[src/rtl/register_bank8.sv]
// ---------------------------------------------------------------------------
// register_bank8
//   Eight-entry general-purpose register bank feeding the 8:1 bus mux.
//   R7 doubles as the program counter and can auto-increment. A sticky
//   "written" mask records which registers were explicitly written since
//   reset.
//
// Ports
//   Clock    in   1      rising-edge clock
//   Reset    in   1      synchronous, active-high; dominates all inputs
//   wr_en    in   1      write strobe
//   wr_addr  in   3      destination register index
//   wr_data  in   WIDTH  write data
//   pc_incr  in   1      increment R7 on this edge
//   R0..R7   out  WIDTH  registered contents, one port per register
//   written  out  8      bit i set once Ri has been written since reset
//   pc_wrap  out  1      one-cycle pulse when R7 wraps all-ones -> 0
//
// Interface timing: there is no valid/ready handshake. A write is accepted
// on every edge where wr_en is high and becomes visible on R0..R7 one cycle
// later; there is no write-through bypass.
// ---------------------------------------------------------------------------
module register_bank8 #(
    parameter int               WIDTH    = 16,
    parameter logic [WIDTH-1:0] PC_RESET = '0
) (
    input  logic             Clock,
    input  logic             Reset,
    input  logic             wr_en,
    input  logic [2:0]       wr_addr,
    input  logic [WIDTH-1:0] wr_data,
    input  logic             pc_incr,
    output logic [WIDTH-1:0] R0,
    output logic [WIDTH-1:0] R1,
    output logic [WIDTH-1:0] R2,
    output logic [WIDTH-1:0] R3,
    output logic [WIDTH-1:0] R4,
    output logic [WIDTH-1:0] R5,
    output logic [WIDTH-1:0] R6,
    output logic [WIDTH-1:0] R7,
    output logic [7:0]       written,
    output logic             pc_wrap
);

    localparam logic [WIDTH-1:0] pcStep = WIDTH'(1);

    logic [WIDTH-1:0] regFile [0:7];
    logic             writeToPc;
    logic             doIncr;

    // An explicit write to R7 takes priority over the auto-increment.
    assign writeToPc = wr_en && (wr_addr == 3'd7);
    assign doIncr    = pc_incr && !writeToPc;

    always_ff @(posedge Clock) begin
        if (Reset) begin
            for (int i = 0; i < 7; i++) begin
                regFile[i] <= '0;
            end
            regFile[7] <= PC_RESET;
            written    <= '0;
            pc_wrap    <= 1'b0;
        end else begin
            pc_wrap <= 1'b0;
            if (doIncr) begin
                regFile[7] <= regFile[7] + pcStep;
                // Wrap is judged on the value before the increment.
                pc_wrap    <= &regFile[7];
            end
            if (wr_en) begin
                regFile[wr_addr] <= wr_data;
                written[wr_addr] <= 1'b1;
            end
        end
    end

    assign R0 = regFile[0];
    assign R1 = regFile[1];
    assign R2 = regFile[2];
    assign R3 = regFile[3];
    assign R4 = regFile[4];
    assign R5 = regFile[5];
    assign R6 = regFile[6];
    assign R7 = regFile[7];

endmodule

[config.mk]
export PLATFORM = ihp-sg13g2
export DESIGN_NAME = register_bank8
export DESIGN_NICKNAME = d
export VERILOG_FILES = /design/src/rtl/register_bank8.sv
export SDC_FILE = /design/constraint.sdc
export NUM_CORES = 1
export LEC_CHECK = 0
export BUFFER_PORTS_ARGS = -buffer_cell sg13g2_buf_2
export CAP_MARGIN = 20
export CORE_ASPECT_RATIO = 1.2
export CORE_MARGIN = 30
export CORE_UTILIZATION = 30
export CTS_BUF_LIST = sg13g2_buf_2 sg13g2_buf_4 sg13g2_buf_8
export DETAILED_ROUTE_END_ITERATION = 7
export GPL_ROUTABILITY_DRIVEN = 0
export PLACE_DENSITY = 0.54
export SYNTH_ARGS = -nofsm -noshare
export SYNTH_HDL_FRONTEND = slang
export SYNTH_SLANG_ARGS = --single-unit
[constraint.sdc]
create_clock -name Clock -period 1.3 [get_ports Clock]
set_input_delay 0.13 -clock Clock [delete_from_list [all_inputs] [get_ports Clock]]
set_output_delay 0.13 -clock Clock [all_outputs]
set_load 0.1 [all_outputs]
[ihp-sg13g2_excerpts/config.mk]
# From ihp-sg13g2/config.mk (excerpt)
# A value set with ?= is a default, which the design's own settings replace.
export DONT_USE_CELLS += \
sg13g2_lgcp_1 \
sg13g2_sighold \
sg13g2_slgcp_1 \
sg13g2_dfrbp_2
export MIN_ROUTING_LAYER    ?= Metal2
export MAX_ROUTING_LAYER    ?= Metal5
[ihp-sg13g2_excerpts/tech.lef]
# From ihp-sg13g2/lef/sg13g2_tech.lef (excerpt)
LAYER Metal1
  TYPE ROUTING ;
  DIRECTION HORIZONTAL ;
  PITCH 0.42 ;
  WIDTH 0.16 ;
END Metal1
LAYER Metal2
  TYPE ROUTING ;
  DIRECTION VERTICAL ;
  PITCH 0.48 ;
  WIDTH 0.20 ;
END Metal2
LAYER Metal3
  TYPE ROUTING ;
  DIRECTION HORIZONTAL ;
  PITCH 0.42 ;
  WIDTH 0.20 ;
END Metal3
LAYER Metal4
  TYPE ROUTING ;
  DIRECTION VERTICAL ;
  PITCH 0.48 ;
  WIDTH 0.20 ;
END Metal4
LAYER Metal5
  TYPE ROUTING ;
  DIRECTION HORIZONTAL ;
  PITCH 0.42 ;
  WIDTH 0.20 ;
END Metal5
# From ihp-sg13g2/lef/sg13g2_stdcell.lef (excerpt)
SITE CoreSite
  CLASS CORE ;
  SIZE 0.48 BY 3.78 ;
END CoreSite
[ihp-sg13g2_excerpts/setRC.tcl]
# From ihp-sg13g2/setRC.tcl (excerpt)
# Resistance in kohm and capacitance in pF, per um of wire. Final timing uses extracted values instead.
set_layer_rc -layer Metal2 -resistance 2.53519E-03 -capacitance 1.69121E-04
set_layer_rc -layer Metal3 -resistance 1.54329E-03 -capacitance 1.82832E-04
set_layer_rc -layer Metal4 -resistance 6.31424E-04 -capacitance 1.66454E-04
set_layer_rc -layer Metal5 -resistance 6.84051E-04 -capacitance 8.57431E-05
set_wire_rc -signal -resistance 2.07259E-03 -capacitance 1.73072E-04
set_wire_rc -clock -resistance 2.48603E-03 -capacitance 1.44812E-04
[ihp-sg13g2_excerpts/cells.lib]
/* An excerpt, not the whole library; the values are those that the flow read. It holds, for a
   selection of cell families, the type with the most instances after synthesis of run 1. It also
   covers part of the worst setup path after layout of run 1. Some of that path's arcs have their
   delay table, with only the index points near the path's slews and loads. Where several tables fit
   an arc's edges, the slowest sets its delay; tables that set no delay on this path are left out.
   The other tables are samples, cut to their first index points. Everything else is left out. */
/* ihp-sg13g2/lib/sg13g2_stdcell_typ_1p20V_25C.lib */
library (sg13g2_stdcell_typ_1p20V_25C) {
  delay_model : table_lookup;
  capacitive_load_unit (1,pf);
  leakage_power_unit : "1pW";
  time_unit : "1ns";
  voltage_unit : "1V";
  input_threshold_pct_fall : 50;
  input_threshold_pct_rise : 50;
  nom_temperature : 25;
  nom_voltage : 1.2;
  output_threshold_pct_fall : 50;
  output_threshold_pct_rise : 50;
  slew_lower_threshold_pct_fall : 20;
  slew_lower_threshold_pct_rise : 20;
  slew_upper_threshold_pct_fall : 80;
  slew_upper_threshold_pct_rise : 80;
  operating_conditions (sg13g2_stdcell_typ_1p20V_25C) {
    process : 1;
    temperature : 25;
    voltage : 1.2;
  }
  power_lut_template (POWER_7x7ds1) {
    variable_1 : input_transition_time;
    variable_2 : total_output_net_capacitance;
  }
  lu_table_template (TIMING_DELAY_7x7ds1) {
    variable_1 : input_net_transition;
    variable_2 : total_output_net_capacitance;
  }
  power_lut_template (passive_POWER_7x1ds1) {
    variable_1 : input_transition_time;
  }
  cell (sg13g2_a21o_1) {
    area : 12.7008;
    pin (X) {
      direction : "output";
      function : "((A1*A2)+B1)";
      timing () {
        related_pin : "A1";
        timing_sense : positive_unate;
        timing_type : combinational;
        when : "!B1";
        cell_rise (TIMING_DELAY_7x7ds1) {
          index_1 ("0.0186, 0.0966, 0.174");
          index_2 ("0.001, 0.0234");
          values ( \
            "0.0807687, 0.15146", \
            "0.116643, 0.187459", \
            "0.142067, 0.214006" \
          );
        }
      }
    }
    pin (A1) {
      direction : "input";
      capacitance : 0.00271758;
    }
    pin (A2) {
      direction : "input";
      capacitance : 0.00280734;
    }
    pin (B1) {
      direction : "input";
      capacitance : 0.00263163;
    }
  }
  cell (sg13g2_a22oi_1) {
    area : 10.8486;
    pin (Y) {
      direction : "output";
      function : "!((A1*A2)+(B1*B2))";
      timing () {
        related_pin : "B2";
        timing_sense : negative_unate;
        timing_type : combinational;
        when : "(A1 * !A2)";
        cell_rise (TIMING_DELAY_7x7ds1) {
          index_1 ("0.0186, 0.0966, 0.174");
          index_2 ("0.001, 0.0234");
          values ( \
            "0.0488768, 0.181292", \
            "0.0767183, 0.216653", \
            "0.0944001, 0.250369" \
          );
        }
      }
    }
    pin (A1) {
      direction : "input";
      capacitance : 0.00310361;
    }
    pin (A2) {
      direction : "input";
      capacitance : 0.00309569;
    }
    pin (B1) {
      direction : "input";
      capacitance : 0.00303787;
    }
    pin (B2) {
      direction : "input";
      capacitance : 0.00301539;
    }
  }
  cell (sg13g2_and4_1) {
    area : 14.5152;
    pin (X) {
      direction : "output";
      function : "(A*B*C*D)";
      timing () {
        related_pin : "C";
        timing_sense : positive_unate;
        timing_type : combinational;
        cell_rise (TIMING_DELAY_7x7ds1) {
          index_1 ("0.0966, 0.174");
          index_2 ("0.0234, 0.039, 0.0648");
          values ( \
            "0.247489, 0.292928, 0.36531", \
            "0.270213, 0.315775, 0.388469" \
          );
        }
      }
    }
    pin (A) {
      direction : "input";
      capacitance : 0.00236977;
    }
    pin (B) {
      direction : "input";
      capacitance : 0.00249579;
    }
    pin (C) {
      direction : "input";
      capacitance : 0.00249119;
    }
    pin (D) {
      direction : "input";
      capacitance : 0.00249915;
    }
  }
  cell (sg13g2_buf_2) {
    area : 9.072;
    pin (X) {
      direction : "output";
      function : "A";
      timing () {
        related_pin : "A";
        timing_sense : positive_unate;
        timing_type : combinational;
        cell_rise (TIMING_DELAY_7x7ds1) {
          index_1 ("0.174, 0.3294");
          index_2 ("0.001, 0.0468, 0.078");
          values ( \
            "0.117733, 0.190429, 0.234213", \
            "0.152792, 0.229717, 0.272788" \
          );
        }
      }
    }
    pin (A) {
      direction : "input";
      capacitance : 0.00261926;
    }
  }
  cell (sg13g2_dfrbpq_1) {
    area : 48.9888;
    cell_leakage_power : 510.516;
    pin (Q) {
      direction : "output";
      function : "IQ";
      timing () {
        related_pin : "CLK";
        timing_sense : non_unate;
        timing_type : rising_edge;
        cell_rise (TIMING_DELAY_7x7ds1) {
          index_1 ("0.0186, 0.0966, 0.174");
          index_2 ("0.001, 0.0234, 0.039");
          values ( \
            "0.156312, 0.221556, 0.264872", \
            "0.193883, 0.259702, 0.303134", \
            "0.219552, 0.28525, 0.328671" \
          );
        }
      }
    }
    pin (CLK) {
      direction : "input";
      capacitance : 0.00276968;
      internal_power () {
        rise_power (passive_POWER_7x1ds1) {
          index_1 ("0.0186, 0.0966");
          values ( \
            "0.0110468, 0.0106605" \
          );
        }
      }
    }
    pin (D) {
      direction : "input";
      capacitance : 0.00141962;
    }
    pin (RESET_B) {
      direction : "input";
      capacitance : 0.00508666;
    }
    ff (IQ,IQN) {
      clear : "RESET_B'";
      clocked_on : "CLK";
      next_state : "D";
    }
  }
  cell (sg13g2_nand2b_1) {
    area : 9.072;
    cell_leakage_power : 128.618;
    pin (Y) {
      direction : "output";
      function : "!(!A_N*B)";
      internal_power () {
        related_pin : "B";
        rise_power (POWER_7x7ds1) {
          index_1 ("0.0186, 0.0966, 0.174");
          index_2 ("0.001, 0.0234");
          values ( \
            "0.00203708, 0.00218975", \
            "0.00189283, 0.00205823", \
            "0.00202284, 0.00199807" \
          );
        }
      }
    }
    pin (A_N) {
      direction : "input";
      capacitance : 0.00224218;
    }
    pin (B) {
      direction : "input";
      capacitance : 0.00302537;
    }
  }
  cell (sg13g2_nand3_1) {
    area : 9.072;
    pin (Y) {
      direction : "output";
      function : "!(A*B*C)";
      timing () {
        related_pin : "C";
        timing_sense : negative_unate;
        timing_type : combinational;
        cell_fall (TIMING_DELAY_7x7ds1) {
          index_1 ("0.0186, 0.0966, 0.174");
          index_2 ("0.001, 0.0234");
          values ( \
            "0.0571511, 0.192513", \
            "0.0828929, 0.223763", \
            "0.099889, 0.250183" \
          );
        }
      }
    }
    pin (A) {
      direction : "input";
      capacitance : 0.00287977;
    }
    pin (B) {
      direction : "input";
      capacitance : 0.00300949;
    }
    pin (C) {
      direction : "input";
      capacitance : 0.00297917;
    }
  }
  cell (sg13g2_o21ai_1) {
    area : 9.072;
    cell_leakage_power : 126.64;
    pin (Y) {
      direction : "output";
      function : "!((A1+A2)*B1)";
    }
    pin (A1) {
      direction : "input";
      capacitance : 0.00337155;
    }
    pin (A2) {
      direction : "input";
      capacitance : 0.0033406;
    }
    pin (B1) {
      direction : "input";
      capacitance : 0.00320963;
    }
  }
}
# The excerpt's cells in the synthesized netlist of run 1
[synth_cells_by_type] cell_type="dfrbpq_1" n=137 area_um2=6711.5
[synth_cells_by_type] cell_type="nand2b_1" n=128 area_um2=1161.2
[synth_cells_by_type] cell_type="o21ai_1" n=115 area_um2=1043.3
[synth_cells_by_type] cell_type="buf_2" n=14 area_um2=127.0
[synth_cells_by_type] cell_type="nand3_1" n=14 area_um2=127.0
[synth_cells_by_type] cell_type="a22oi_1" n=12 area_um2=130.2
[synth_cells_by_type] cell_type="and4_1" n=7 area_um2=101.6
[synth_cells_by_type] cell_type="a21o_1" n=3 area_um2=38.1
[synth_cells_by_type] cell_type="types not in the excerpt (24)" n=257 area_um2=2786.9
[synth_cells_by_type] cell_type="all cells" n=687 area_um2=12226.8

# Slew, load and delay along the final worst setup path of run 1
# With extracted wires. A load is pins plus wire; the timer also models wire resistance, so a delay can differ from the table's value at that load.
[layout_launch] path_type="register -> register" launch_clk_at_ns=0.3026
[layout_arcs] cell_type="dfrbpq_1" pins="CLK to Q" edges="rise to rise" wire_delay_in_ns=0.0000 input_transition_ns=0.0278 fanout=6 load_pF=0.0293 arc_delay_ns=0.2420
[layout_arcs] cell_type="and4_1" pins="C to X" edges="rise to rise" wire_delay_in_ns=0.0006 input_transition_ns=0.1244 fanout=8 load_pF=0.0420 arc_delay_ns=0.3090
[layout_arcs] cell_type="buf_2" pins="A to X" edges="rise to rise" wire_delay_in_ns=0.0006 input_transition_ns=0.1841 fanout=6 load_pF=0.0318 arc_delay_ns=0.1688
[layout_arcs] cell_type="a21o_1" pins="A1 to X" edges="rise to rise" wire_delay_in_ns=0.0006 input_transition_ns=0.0773 fanout=1 load_pF=0.0042 arc_delay_ns=0.1180
[layout_arcs] cell_type="nand3_1" pins="C to Y" edges="rise to fall" wire_delay_in_ns=0.0000 input_transition_ns=0.0334 fanout=1 load_pF=0.0044 arc_delay_ns=0.0830
[layout_arcs] cell_type="a22oi_1" pins="B2 to Y" edges="fall to rise" wire_delay_in_ns=0.0000 input_transition_ns=0.0706 fanout=1 load_pF=0.0035 arc_delay_ns=0.0825
[layout_capture] arrival_time_ns=1.3078 required_ns=1.4724 path_slack_ns=0.1646

==> results.cfg, run 1 <==
[outcome]
status = finished with violations
violations = fanout limit

[place]
port_buffers = 159
dp_hpwl_um = 25900

[clock_tree]
cts_tree = built
cts.sinks = 137
path_clk_slew_ns = 0.03
insertion_delay_ns = 0.30
numCtsBuffers = 49
h-tree-depth = 5
cts_root_buf = buf_8
cts-hold-fix-buffers = 0
cts_setup_buffers = 0
post_cts_resize_count = 0
clockBufferDepth = 3

[drt]
drcViolationCount = 0
firstDrtPassIters = 4
wl_um = 32900
wl_per_cell_um = 31.2
vias = 5526
viasPerCell = 5.23
drt_iter0_drc = 269
final_antenna_net_count = 0

[die]
start_util = 0.303
die_h_um = 281
n_tap_cell = 0
die_w_um = 244
ios = 160
core-area_um2 = 40300
row_count = 58
dieArea_um2 = 68700

[pwr]
total_power_mw = 10.9
ir_worst_vdd_mv = 18.6
p_leak_nw = 1610
power_density_nw_per_um2 = 698

[critical_path]
r2r_end = regFile[7][8]$_DFFE_PP_
ff2ff_path_depth = 5
rr_startpoint = regFile[7][2]$_DFFE_PP_
setup.worst_path.class = reg2reg
cp.required_ns = 1.47
crit_end = regFile[7][8]$_DFFE_PP_
crit_fanout = 8
startpoint = regFile[7][2]$_DFFE_PP_
cp-end-kind = flip-flop
cp.arrival_ns = 1.31
crit_path_start_kind = flip-flop
rrSetupSlack_ns = 0.16

[run]
drv_cap = 0

[timing]
slew_violations = 0
finalSetupTns_ns = 0
final_hold_viol_count = 0
hold_slack_ns = 0.0488
setup_viol = 0
period_share = 0.873
max_freq_mhz = 881
rsz0062_at_grt = no
maxSlewHeadroom = 0.881
finClkSkew_ns = 0.00510
drv_fanout = 1
worstMarginPinSlew_ns = 0.299
final.min_clock_period_ns = 1.14

[synthesis]
synth-warning-count = 1
synth_seq_cells = 137
yosys.cell_types.count = 32
netlist_area_um2 = 12200
synth_top_flop_cell = dfrbpq_1
synth-seq-area-share = 0.549
synth_cells = 687
syn-mean-instance-area_um2 = 17.8

[final_layout]
layout_common_cells = buf_2 (180), tiehi (137), dfrbpq_1 (133)
area_growth_pct = 27.5
drive_gt1_frac = 0.280
layout.nets = 1073
postLayoutCoreUtil = 0.387
diodes = 0
final_common_cell = buf_2

[global_routing]
grt_max_degree = 17
gr-usage-all-layers = 0.0635
grt_pass1_vias = 5848
grt_overflow = 0
antenna_found_initial = 0
grt_pass1_wl_um = 46500

[worst_hold_path]
hold_path_class = in2reg
## state kept, by name, indices dropped and copies added, names as in the netlist
register  cells
written       8
regFile     128
pc_wrap       1
## layout make-up
cell class              instances  area, µm²
inverters                      12       67.1
flip-flops and latches        137       6720
clock buffers                  49       1160
repair buffers                246       2220
multi-input cells             467       4390
clock inverters                 9       49.0
tie cells                     137        994
fillers                      2630      24700
## critical path, cell delays in order, from the launching register on
cell and delay (ns):
dfrbpq_1 0.24, and4_1 0.31, buf_2 0.17, a21o_1 0.12, nand3_1 0.08, a22oi_1 0.08
## where the power goes
part           switching [mW]  internal, mW  total [mW]
Sequential             0.0373          5.83        5.87
Clock                    1.43          2.77        4.20
Combinational           0.608         0.199       0.807
Total                    2.07          8.81        10.9
## cell usage after synthesis, drive strengths merged (3+ instances only)
cell type / instances / area share
nand2: 123 / 0.085
and3: 5 / 0.0052
nand2b: 130 / 0.097
nor3: 7 / 0.0076
nor4: 6 / 0.0080
a21oi: 12 / 0.0089
nand3: 14 / 0.010
o21ai: 115 / 0.085
inv: 12 / 0.0055
nor2: 8 / 0.0050
nor2b: 3 / 0.0025
buf: 70 / 0.086
dfrbpq: 137 / 0.55
a22oi: 12 / 0.011
a21o: 3 / 0.0031
a221oi: 10 / 0.012
and4: 7 / 0.0083
and2: 5 / 0.0037
nand4: 6 / 0.0053
## per-layer routing
| layer | track usage | up-vias | wire length [µm] |
|---|---|---|---|
| Metal1 | - | 2997 | - |
| Metal3 | 0.106 | 51 | 15100 |
| Metal4 | 0 | 2 | 242 |
| Metal5 | 0 | - | 1 |
| Metal2 | 0.152 | 2476 | 17600 |
## kinds of logic (layout without fill, tap and decap cells)
kind of cell | after synthesis | count (layout) | share of synthesized area
other | 1 | 137 | 0.000594
DFF | 137 | 137 | 0.549
AOI/OAI and AO/OA | 152 | 152 | 0.120
and+or+nand+nor | 315 | 315 | 0.239
buffers and inverters | 82 | 316 | 0.0919
## how the worst min path moves through the flow
| stage | cells after the start | start | slack, ns | to |
|---|---|---|---|---|
| 2_1_floorplan | 3 | wr_data[2] | 0.30 | regFile[2][2]$_SDFFCE_PN0P_ |
| 5_1_grt | 3 | wr_data[5] | 0.03 | regFile[3][5]$_SDFFCE_PN0P_ |
| 4_1_cts | 3 | wr_data[5] | 0.02 | regFile[3][5]$_SDFFCE_PN0P_ |
| 6_report | 3 | wr_data[15] | 0.05 | regFile[6][15]$_SDFFCE_PN0P_ |
| 3_3_place_gp | 2 | regFile[3][12]$_SDFFCE_PN0P_ | 0.29 | regFile[3][12]$_SDFFCE_PN0P_ |
| 3_5_place_dp | 2 | written[0]$_SDFFE_PP0P_ | 0.29 | written[0]$_SDFFE_PP0P_ |
## through the flow
step | cell area (µm²) | setup WS [ns] | cells
6_report | 15600 | 0.165 | 1057
5_1_grt | 15600 | 0.127 | 1057
4_1_cts | 15600 | 0.170 | 1057
3_5_place_dp | 14400 | 0.0863 | 999
3_3_place_gp | 14400 | 0.119 | 999
2_1_floorplan | 13200 | -0.0360 | 823
Power figures use the tool's default switching activity.
==> run 2, diff against run 1 <==
--- a/config.mk
+++ b/config.mk
@@ -9,11 +9,12 @@
 export CAP_MARGIN = 20
 export CORE_ASPECT_RATIO = 1.2
 export CORE_MARGIN = 30
-export CORE_UTILIZATION = 30
+export CORE_UTILIZATION = 47
 export CTS_BUF_LIST = sg13g2_buf_2 sg13g2_buf_4 sg13g2_buf_8
 export DETAILED_ROUTE_END_ITERATION = 7
 export GPL_ROUTABILITY_DRIVEN = 0
-export PLACE_DENSITY = 0.54
+export PLACE_DENSITY = 0.77
 export SYNTH_ARGS = -nofsm -noshare
 export SYNTH_HDL_FRONTEND = slang
 export SYNTH_SLANG_ARGS = --single-unit
+export TNS_END_PERCENT = 20
==> run 2 against run 1 <==
Effect of this change:
- the flow still finishes with violations (fanout limit)
- utilization up 22 points
- clock skew about the same
- sequential share of layout area up 0.15 points
==> results.cfg, run 2 (synthesis gave the netlist of run 1 again) <==
[outcome]
status = finished with violations
violations = fanout limit

[clock_tree]
insertion_delay_ns = 0.31
clockBufferDepth = 3
cts_root_buf = buf_8
h-tree-depth = 5
post_cts_resize_count = 0
cts-hold-fix-buffers = 0
numCtsBuffers = 49
cts_setup_buffers = 0
path_clk_slew_ns = 0.03
cts_tree = built
cts.sinks = 137

[final_layout]
largest_reg_flops = 128
layout.nets = 1072
top_regs = regFile (128), written (8), pc_wrap (1)
layout_common_cells = buf_2 (171), tiehi (137), dfrbpq_1 (134)
area_growth_pct = 27.0
largest_register = regFile
postLayoutCoreUtil = 0.608
diodes = 0
n_fill_cell = 1330
final_common_cell = buf_2
fin_cells = 1056
drive_gt1_frac = 0.269

[worst_hold_path]
min_from = wr_data[4]
hold_path_class = in2reg
hold_depth = 3
hold_path_end = regFile[0][4]$_SDFFCE_PN0P_

[critical_path]
crit_chain = and4_1 -> and3_2 -> a221oi_1 -> nor4_1
setup.worst_path.class = reg2reg
cp.required_ns = 1.46
cp-end-kind = flip-flop
r2r_end = regFile[7][15]$_DFFE_PP_
ff2ff_path_depth = 4
crit_fanout = 7
critPathBufInv = 0
rr_startpoint = regFile[7][8]$_DFFE_PP_
cp.arrival_ns = 1.28
cpPeakStageDelay_ns = 0.28
cpLargestDelayFamily = simple AND/OR/NAND/NOR gates
slowest_stage = and4_1
rrSetupSlack_ns = 0.18
crit_path_start_kind = flip-flop

[drt]
final_antenna_net_count = 0
firstDrtPassIters = 5
wl_per_cell_um = 28.6
wl_um = 30200
drt_iter0_drc = 411
vias = 5740
viasPerCell = 5.44
drcViolationCount = 0

[timing]
setup_viol = 0
final.min_clock_period_ns = 1.12
final_hold_viol_count = 0
drv_fanout = 1
worstMarginPinSlew_ns = 0.316
finClkSkew_ns = 0.00461
max_freq_mhz = 892
hold_slack_ns = 0.0695
period_share = 0.862
finalSetupTns_ns = 0
slew_violations = 0
maxSlewHeadroom = 0.874
rsz0062_at_grt = no

[pwr]
ir_worst_vdd_mv = 24.6
power_density_nw_per_um2 = 698
switching_share = 0.188
pwr-share-seq = 0.542
p_sw_mw = 2.03
p_leak_nw = 723
intPower_mw = 8.80
power_frac_comb = 0.074
clkPwrFrac = 0.384

[die]
start_util = 0.479
ios = 160
core-area_um2 = 25500
n_tap_cell = 0
die_h_um = 237
dieArea_um2 = 49100
row_count = 46
die_w_um = 207

[global_routing]
grt_max_degree = 17
grt_overflow = 0
grt_pass1_wl_um = 43000
gr-usage-all-layers = 0.0813
antenna_found_initial = 0
grt_pass1_vias = 5705

[place]
dp_cells = 998
dp_hpwl_um = 23300
port_buffers = 159

[run]
drv_cap = 0
-- run 2: cell types whose count changed in the layout (fill, tap and decap cells not counted), sizes merged --
| cell | previous run | this run |
|---|---|---|
| buf | 295 | 294 |
-- run 2: worst register-to-register path, stage by stage (launching register included) --
cell and delay (ns):
dfrbpq_1 0.24, and4_1 0.28, and3_2 0.21, a221oi_1 0.08
nor4_1 0.16
-- run 2: final cells by class --
cell class	count	area, µm²	area share
inverters	12	67.1	0.00432
flip-flops and latches	137	6720	0.433
tie cells	137	994	0.0640
clock inverters	9	49.0	0.00315
multi-input cells	467	4390	0.282
clock buffers	49	1160	0.0744
repair buffers	245	2160	0.139
-- run 2: through the flow --
stage                     cell area [µm²]  setup slack (ns)  total power [mW]
after floorplan                     13200           -0.0433              6.54
after global placement              14300             0.151              6.70
after detailed placement            14300             0.123              6.71
after CTS                           15500             0.180              10.9
after global routing                15500            0.0708              11.1
final                               15500             0.179              10.8
-- run 2: worst max path at each step --
stage / start / end / slack, ns / cells past startpoint
final: regFile[7][8]$_DFFE_PP_ / regFile[7][15]$_DFFE_PP_ / 0.18 / 4
after global routing: regFile[7][8]$_DFFE_PP_ / regFile[7][15]$_DFFE_PP_ / 0.07 / 4
after CTS: regFile[7][8]$_DFFE_PP_ / regFile[7][15]$_DFFE_PP_ / 0.18 / 4
after detailed placement: wr_addr[2] / regFile[7][10]$_DFFE_PP_ / 0.12 / 6
after global placement: wr_addr[2] / regFile[6][8]$_SDFFCE_PN0P_ / 0.15 / 6
after floorplan: regFile[7][4]$_DFFE_PP_ / regFile[7][15]$_DFFE_PP_ / -0.04 / 6
-- run 2: power groups by stage --
stage / clock network, mW / logic (mW) / registers (mW)
after floorplan: 0 / 0.319 / 6.22
after global placement: 0 / 0.793 / 5.91
after detailed placement: 0 / 0.795 / 5.92
after CTS: 4.19 / 0.797 / 5.87
after global routing: 4.39 / 0.852 / 5.87
final: 4.17 / 0.799 / 5.87
-- run 2: metal layers --
metal	vias to the layer above	track usage	wire length, µm
Metal4	2	0.000632	793
Metal2	2595	0.204	16000
Metal1	2981	-	-
Metal5	-	0	3
Metal3	162	0.128	13400
==> run 3, diff against run 2 <==
--- a/config.mk
+++ b/config.mk
@@ -8,7 +8,7 @@
 export BUFFER_PORTS_ARGS = -buffer_cell sg13g2_buf_2
 export CAP_MARGIN = 20
 export CORE_ASPECT_RATIO = 1.2
-export CORE_MARGIN = 30
+export CORE_MARGIN = 24
 export CORE_UTILIZATION = 47
 export CTS_BUF_LIST = sg13g2_buf_2 sg13g2_buf_4 sg13g2_buf_8
 export DETAILED_ROUTE_END_ITERATION = 7
==> run 3 against run 2 <==
Effect of this change:
- the flow still finishes with violations (fanout limit)
- first-iteration DRC count fell by 13%
- wire length fell by 4.0%
- highest routed layer unchanged
- worst hold slack got worse by 0.0092 ns
- setup slack improved by 0.015 ns
- non-clock buffer count rose by 4
- combinational power fell by 0.5%
- cell area rose by 0.20%
- sequential power barely moved
- total power fell by 0.16%
- clock power barely moved
==> results.cfg, run 3 (synthesis gave the netlist of run 1 again) <==
[critical_path]
slowest_stage = and4_1
ff2ff_path_depth = 5
cpLargestDelayFamily = simple AND/OR/NAND/NOR gates
r2r_end = regFile[7][8]$_DFFE_PP_
setup.worst_path.class = reg2reg
cpPeakStageDelay_ns = 0.27
cp.required_ns = 1.47
critPathBufInv = 1
cp.arrival_ns = 1.28
crit_path_start_kind = flip-flop
cp-end-kind = flip-flop
rr_startpoint = regFile[7][2]$_DFFE_PP_
crit_fanout = 7
rrSetupSlack_ns = 0.19
crit_cells = 5
crit_chain = and4_1 -> buf_1 -> a21o_1 -> nand3_1 -> a22oi_1

[drt]
wl_per_cell_um = 27.3
drcViolationCount = 0
vias = 5718
final_antenna_net_count = 0
wl_um = 28900
drt_iter0_drc = 358
firstDrtPassIters = 5
viasPerCell = 5.39

[global_routing]
grt_pass1_vias = 5674
grt_max_degree = 17
antenna_found_initial = 0
use_metal4 = 0
busiest_layer = Metal2
grt_overflow = 0
grt_use_metal3 = 0.136
use_metal2 = 0.219
gr-usage-all-layers = 0.0865
grt_pass1_wl_um = 42100

[die]
ios = 160
row_count = 46
dieArea_um2 = 43900
die_h_um = 225
die_w_um = 195
n_tap_cell = 0
start_util = 0.479
core-area_um2 = 25500

[clock_tree]
insertion_delay_ns = 0.30
cts-hold-fix-buffers = 0
clockBufferDepth = 3
path_clk_slew_ns = 0.03
h-tree-depth = 5
cts.sinks = 137
cts_root_buf = buf_8
post_cts_resize_count = 0
cts_setup_buffers = 0
numCtsBuffers = 49
cts_tree = built

[pwr]
p_leak_nw = 711
ir_worst_vdd_mv = 13.0
power_density_nw_per_um2 = 695

[timing]
final_hold_viol_count = 0
drv_fanout = 1
worstMarginPinSlew_ns = 0.280
finClkSkew_ns = 0.00260
setup_viol = 0
maxSlewHeadroom = 0.888
slew_violations = 0
hold_slack_ns = 0.0603
max_freq_mhz = 905
rsz0062_at_grt = no
final.min_clock_period_ns = 1.11
period_share = 0.850

[final_layout]
largest_reg_flops = 128
top_regs = regFile (128), written (8), pc_wrap (1)
layout_common_cells = buf_2 (167), tiehi (137), dfrbpq_1 (134)
largest_register = regFile
area_growth_pct = 27.3
layout.nets = 1076
diodes = 0
final_common_cell = buf_2
postLayoutCoreUtil = 0.609
drive_gt1_frac = 0.264

[place]
dp_hpwl_um = 22400
port_buffers = 159

[worst_hold_path]
min_from = wr_data[15]
hold_depth = 3
hold_path_end = regFile[6][15]$_SDFFCE_PN0P_
hold_path_class = in2reg

[outcome]
status = finished with violations
violations = fanout limit

[run]
drv_cap = 0
[run 3: metal layers]
layer	up-vias	wire, µm
Metal1	2992	-
Metal2	2580	15200
Metal3	144	12900
Metal4	2	857
Metal5	-	15
[run 3: final cells by class]
class	instances	area [µm²]
Timing Repair Buffer	249	2190
Clock buffer	49	1160
Multi-Input combinational cell	467	4390
Tie cell	137	994
Sequential cell	137	6720
Inverter	12	67.1
Fill cell	1370	9980
Clock inverter	9	49.0
[run 3: how the worst max path moves through the flow]
stage / from / end / slack, ns
6_report: regFile[7][2]$_DFFE_PP_ / regFile[7][8]$_DFFE_PP_ / 0.19
5_1_grt: regFile[7][0]$_DFFE_PP_ / regFile[7][9]$_DFFE_PP_ / 0.12
4_1_cts: regFile[7][2]$_DFFE_PP_ / regFile[7][9]$_DFFE_PP_ / 0.21
3_5_place_dp: wr_addr[2] / regFile[6][7]$_SDFFCE_PN0P_ / 0.17
3_3_place_gp: Reset / regFile[2][5]$_SDFFCE_PN0P_ / 0.18
2_1_floorplan: regFile[7][4]$_DFFE_PP_ / regFile[7][15]$_DFFE_PP_ / -0.04
[run 3: stage by stage]
step	worst slack, ns	cells	power [mW]	setup TNS (ns)	area [µm²]
3_3_place_gp	0.179	1002	6.70	0	14400
3_5_place_dp	0.165	1002	6.71	0	14400
4_1_cts	0.213	1060	10.8	0	15600
6_report	0.194	1060	10.8	0	15600
5_1_grt	0.117	1060	11.1	0	15600
2_1_floorplan	-0.0433	823	6.54	-0.0878	13200
[run 3: where the power goes]
part | total [mW] | internal, mW | switching, mW
Sequential | 5.87 | 5.83 | 0.0373
Combinational | 0.795 | 0.198 | 0.598
Clock | 4.15 | 2.77 | 1.38
[run 3: worst register-to-register path, stage delays in order, from the launching register on]
cell,delay (ns)
dfrbpq_1,0.22
and4_1,0.27
buf_1,0.19
a21o_1,0.14
nand3_1,0.08
a22oi_1,0.08
